--- config.mk ---
export PLATFORM = ihp-sg13g2
export DESIGN_NAME = piso_tx_flat
export DESIGN_NICKNAME = d
export VERILOG_FILES = /design/src/rtl/piso_tx_if.sv /design/src/rtl/piso_tx.sv /design/src/flat_wrapper.sv
export SDC_FILE = /design/constraint.sdc
export NUM_CORES = 1
export LEC_CHECK = 0
export BUFFER_PORTS_ARGS = -buffer_cell sg13g2_buf_2
export CORE_AREA = 20 20 83 86
export DETAILED_ROUTE_END_ITERATION = 10
export DIE_AREA = 0 0 103 106
export SETUP_SLACK_MARGIN = 0.2
export SYNTH_ARGS = -nofsm -noshare
export SYNTH_HDL_FRONTEND = slang
export SYNTH_SLANG_ARGS = --single-unit
--- constraint.sdc ---
create_clock -name clk -period 1.2 [get_ports clk]
set_input_delay 0.12 -clock clk [delete_from_list [all_inputs] [get_ports clk]]
set_output_delay 0.12 -clock clk [all_outputs]
set_load 0.02 [all_outputs]
--- src/rtl/piso_tx_if.sv ---
// piso_tx_if: word-in / bit-out bundle for piso_tx.
//   din, din_valid   upstream -> transmitter, parallel word + valid
//   din_ready        transmitter -> upstream, word can be taken this cycle
//   dout, dout_valid serial bit (MSB first) + qualifier
//   dout_first, done bit is the MSB / LSB of its word
// master: the side that supplies words and watches the serial stream.
// slave:  the transmitter itself.
interface piso_tx_if #(
    parameter int WIDTH = 4
);
    logic [WIDTH-1:0] din;
    logic             din_valid;
    logic             din_ready;
    logic             dout;
    logic             dout_valid;
    logic             dout_first;
    logic             done;

    modport master (
        output din, din_valid,
        input  din_ready, dout, dout_valid, dout_first, done
    );

    modport slave (
        input  din, din_valid,
        output din_ready, dout, dout_valid, dout_first, done
    );
endinterface

--- src/rtl/piso_tx.sv ---
// piso_tx: parallel-in / serial-out transmitter, MSB first.
// A one-word holding register lets the next word be taken while the current
// one is still shifting, so held-valid upstream gets gapless output.
//   clk    rising-edge clock
//   reset  synchronous, active-low
//   bus    piso_tx_if.slave (din/din_valid/din_ready in, serial stream out)
module piso_tx #(
    parameter int WIDTH = 4
) (
    input  logic       clk,
    input  logic       reset,
    piso_tx_if.slave   bus
);
    localparam int             CW   = $clog2(WIDTH);
    localparam logic [CW-1:0]  LAST = CW'(WIDTH - 1);

    typedef enum logic {IDLE, SHIFT} state_t;

    state_t           state;
    logic [WIDTH-1:0] sreg;
    logic [WIDTH-1:0] hold;
    logic [CW-1:0]    cnt;
    logic             hold_full;
    logic             xfer;

    // Ready depends only on reset and the hold flag, never on din_valid.
    assign bus.din_ready = reset && !hold_full;
    assign xfer          = bus.din_valid && bus.din_ready;

    always_ff @(posedge clk) begin
        if (!reset) begin
            state     <= IDLE;
            sreg      <= '0;
            hold      <= '0;
            cnt       <= '0;
            hold_full <= 1'b0;
        end else begin
            case (state)
                IDLE: begin
                    if (xfer) begin
                        sreg  <= bus.din;
                        cnt   <= '0;
                        state <= SHIFT;
                    end
                end
                SHIFT: begin
                    if (cnt != LAST) begin
                        sreg <= {sreg[WIDTH-2:0], 1'b0};
                        cnt  <= cnt + 1'b1;
                        if (xfer) begin
                            hold      <= bus.din;
                            hold_full <= 1'b1;
                        end
                    end else begin
                        // LSB cycle: the held word has priority; ready is low
                        // while hold_full, so a direct accept cannot collide.
                        cnt <= '0;
                        if (hold_full) begin
                            sreg      <= hold;
                            hold_full <= 1'b0;
                        end else if (xfer) begin
                            sreg <= bus.din;
                        end else begin
                            sreg  <= '0;
                            state <= IDLE;
                        end
                    end
                end
                default: state <= IDLE;
            endcase
        end
    end

    assign bus.dout_valid = (state == SHIFT);
    assign bus.dout       = bus.dout_valid & sreg[WIDTH-1];
    assign bus.dout_first = bus.dout_valid && (cnt == '0);
    assign bus.done       = bus.dout_valid && (cnt == LAST);
endmodule

--- src/flat_wrapper.sv ---
// flat-port wrapper written by rule: the top's interface ports become plain ports
module piso_tx_flat 
#(
    parameter int WIDTH = 4
)
  (clk, reset, bus_din, bus_din_valid, bus_din_ready, bus_dout, bus_dout_valid, bus_dout_first, bus_done);
  piso_tx_if #(.WIDTH(WIDTH)) bus_i ();
  input  logic clk;
  input  logic reset;
  input wire logic [$bits(bus_i.din)-1:0] bus_din;
  input wire logic [$bits(bus_i.din_valid)-1:0] bus_din_valid;
  output wire logic [$bits(bus_i.din_ready)-1:0] bus_din_ready;
  output wire logic [$bits(bus_i.dout)-1:0] bus_dout;
  output wire logic [$bits(bus_i.dout_valid)-1:0] bus_dout_valid;
  output wire logic [$bits(bus_i.dout_first)-1:0] bus_dout_first;
  output wire logic [$bits(bus_i.done)-1:0] bus_done;
  assign bus_i.din = bus_din;
  assign bus_i.din_valid = bus_din_valid;
  assign bus_din_ready = bus_i.din_ready;
  assign bus_dout = bus_i.dout;
  assign bus_dout_valid = bus_i.dout_valid;
  assign bus_dout_first = bus_i.dout_first;
  assign bus_done = bus_i.done;
  piso_tx #(.WIDTH(WIDTH)) u_core (.clk(clk), .reset(reset), .bus(bus_i));
endmodule
==> results by group <==
Critical path
  – Slowest stage delay, CP: 0.22 ns
  – Worst r2r dst: u_core.cnt[1]
  – Worst reg-to-reg path cell count: 5
  – Crit path capture type: flip-flop
  – Setup CP Type: reg2reg
  – Worst path required time: 1.24 ns
  – Critical path endpoint: u_core.cnt[1]
  – Standard cell with the maximum stage delay on the critical path: sg13g2_dfrbpq_1
  – Critical-path maximum fanout: 7
  – Endpoint arrival time on the critical path: 0.97 ns
  – FF-to-FF Start: u_core.hold_full
  – Sort of element at the start of the critical path: flip-flop
  – Critical path origin: u_core.hold_full
  – Worst path cell trace: buf_1, nor2b_1, or2_1, and3_1, nor3_1
  – Worst R2R Setup Slack: 0.27 ns

Run status
  – Outcome: finished, final reports clean

Placed design
  – Placed cell count: 97
  – Placed Instance Area: 1330 µm²
  – Estimated wirelength of the detail-placed design: 1760 µm
  – Weighted congestion reported at the end of routability-driven placement: 0.470
  – Post-placement worst setup slack: 0.239 ns
  – Count of input and output buffers: 11

STA
  – Final critical-path setup slack: 0.271 ns
  – Fin Clk Skew: 0.00523 ns
  – Post-layout minimum cycle time: 0.929 ns
  – Worst Tran Pin Value: 0.190 ns
  – Number of hold violations in the final report: 0
  – Setup violators final: 0
  – Unrepaired setup endpoints after global routing: yes
  – Relative slew slack: 0.924
  – Max Transition Viols Final: 0
  – Top achievable clock speed: 1080 MHz
  – Final worst-path cycle share: 0.774
  – Number of max-fanout violations in the final report: 0
  – Setup_tns: 0 ns

Floorplanning
  – Overall die width: 103 µm
  – Cell Rows: 16
  – Vert. Die Dim: 106 µm
  – Well Taps: 0
  – Initial core utilization: 0.306
  – Core area: 3770 µm²
  – Die area: 10,900 µm²
  – I/O pin total: 12

Route
  – Number of antenna-violating nets in the routed design: 0
  – Wirelength per Cell: 21.4 µm
  – Count of vias placed by the detailed router: 562
  – Count of TritonRoute iterations in the first routing pass: 4
  – 1st-iter DRT viols: 60
  – Wirelength, routed: 2180 µm
  – Via density: 5.51
  – Number of design rule violations left after detail routing: 0

GRT
  – GRT Resource Usage Total: 0.0303
  – Wire length of the first global-routing pass: 3560 µm
  – Maximum number of pins on one net before global-route repair: 9
  – Vias in the first global route: 569
  – Total grt overflow: 0
  – Antenna violations before repair: 0

Final layout
  – Final Cell Area: 1380 µm²
  – Final non-filler cell total: 102
  – Number of antenna diodes: 0
  – Area delta synth->final: 19.8%
  – Layout cell share with drive strength beyond 1: 0.186
  – Final net count: 111

Synthesis
  – Post-synthesis instance area: 1160 µm²
  – Syn_area_per_cell: 15.4 µm²
  – Number of storage elements in the synthesis netlist: 12
  – Sequential fraction of the synthesis area: 0.509
  – Commonest register cell after synthesis: sg13g2_dfrbpq_1
  – Cell variety after synth: 20
  – Post-synthesis instance total: 75
  – Number of warnings issued by yosys: 1

Worst hold path
  – Path class of the lowest-slack min-delay path: in2reg
  – Hold Path Stages: 3

Clock tree
  – Maximum clock insertion buffer count: 2
  – Total clock sinks: 12
  – Root buffer cell: sg13g2_buf_2
  – Clock latency of the later-clocked register in the worst-skew pair: 0.17 ns
  – TritonCTS clock tree: done
  – H-tree Lvls: 1
  – Number of buffers created by CTS: 3
  – Clock slew at the register clock pins of the worst setup and hold paths: 0.07 ns

Pwr
  – Static leakage: 152 nW
  – Power density relative to cell area: 581 nW/µm²
  – Maximum ir drop on the vdd rail: 5.09 mV

Run
  – Max-cap viol count: 0
## layout by cell type (no fill, tap or decap)
cell	count
sg13g2_tiehi	12
sg13g2_dfrbpq_1	9
sg13g2_nand4_1	4
sg13g2_o21ai_1	11
sg13g2_nand2b_1	4
sg13g2_buf_2	14
sg13g2_and2_1	4
sg13g2_nor3_1	2
sg13g2_a221oi_1	3
sg13g2_nand2_2	1
sg13g2_or2_1	1
sg13g2_and3_1	1
sg13g2_and4_1	1
sg13g2_buf_1	5
sg13g2_nand3b_1	1
sg13g2_inv_1	5
sg13g2_nor2b_1	3
sg13g2_a21oi_1	7
sg13g2_nor2b_2	1
sg13g2_nor2_1	5
sg13g2_nand2_1	5
sg13g2_dfrbpq_2	3
## worst max-delay path, delay by kind of cell (launching register included)
family | cells | cell delay [ns]
simple gates | 4 | 0.43
flops | 1 | 0.22
buf+inv | 1 | 0.16
## logic make-up (layout without fill, tap and decap cells)
family,count (synthesis),in the layout,share of synthesized area
DFF,12,12,0.509
other,1,12,0.00628
buffers and inverters,8,24,0.0440
and+or+nand+nor,33,33,0.262
AOI/OAI and AO/OA,21,21,0.179
## area by class of cell
type                       count  area (µm²)
sequential                    12         593
fill                         252        2390
tie                           12        87.1
inverter                       5        27.2
multi-input combinational     54         513
timing repair buffer          16         136
clock buffer                   3        27.2
## synthesized netlist by cell type, types with 3 or more instances
library cell	instances	share of area
sg13g2_nor2b_1	3	0.024
sg13g2_nand4_1	4	0.038
sg13g2_a221oi_1	3	0.038
sg13g2_and2_1	4	0.031
sg13g2_nor2_1	5	0.031
sg13g2_dfrbpq_1	12	0.51
sg13g2_a21oi_1	7	0.055
sg13g2_nand2_1	6	0.038
sg13g2_inv_1	5	0.024
sg13g2_nand2b_1	4	0.031
sg13g2_o21ai_1	11	0.086
## worst min-delay path by stage
stage / start / endpoint / slack, ns
6_report: bus_din[1] / u_core.hold[1] / 0.13
3_3_place_gp: u_core.hold[3] / u_core.hold[3] / 0.30
5_1_grt: bus_din[3] / u_core.hold[3] / 0.13
2_1_floorplan: reset / u_core.cnt[0] / 0.21
4_1_cts: bus_din[1] / u_core.hold[1] / 0.12
3_5_place_dp: u_core.hold[0] / u_core.sreg[0] / 0.31
## power breakdown
group / internal, mW / total [mW] / switching [mW]
registers: 0.569 / 0.584 / 0.0143
logic: 0.0381 / 0.0924 / 0.0543
clock network: 0.0501 / 0.128 / 0.0778
total: 0.657 / 0.804 / 0.146
## registers in the layout, indices dropped and copies added (netlist names)
register               count
u_core.sreg                4
u_core.hold_full           1
u_core.bus.dout_valid      1
u_core.hold                4
u_core.cnt                 2
## metrics by stage
stage	total power [mW]	hold slack, ns	utilization
global placement	0.678	0.305	0.353
floorplan	0.647	0.207	-
detailed placement	0.681	0.309	0.353
CTS	0.809	0.123	0.361
global route	0.838	0.130	0.367
finish	0.804	0.130	0.367
## what timing repair did
item | 4_1_cts | 5_1_grt
setup buffers | 0 | 2
endpoints found under the setup margin | 0 | 6
hold buffers | 0 | 0
endpoints found under the hold margin | 0 | 0
resized for setup | 0 | 4
## layer usage
layer   track usage  routed length (µm)
Metal2       0.0763                1210
Metal3       0.0490                 940
Metal4            0                  32
Metal5            0                   0
Power figures use the tool's default switching activity.
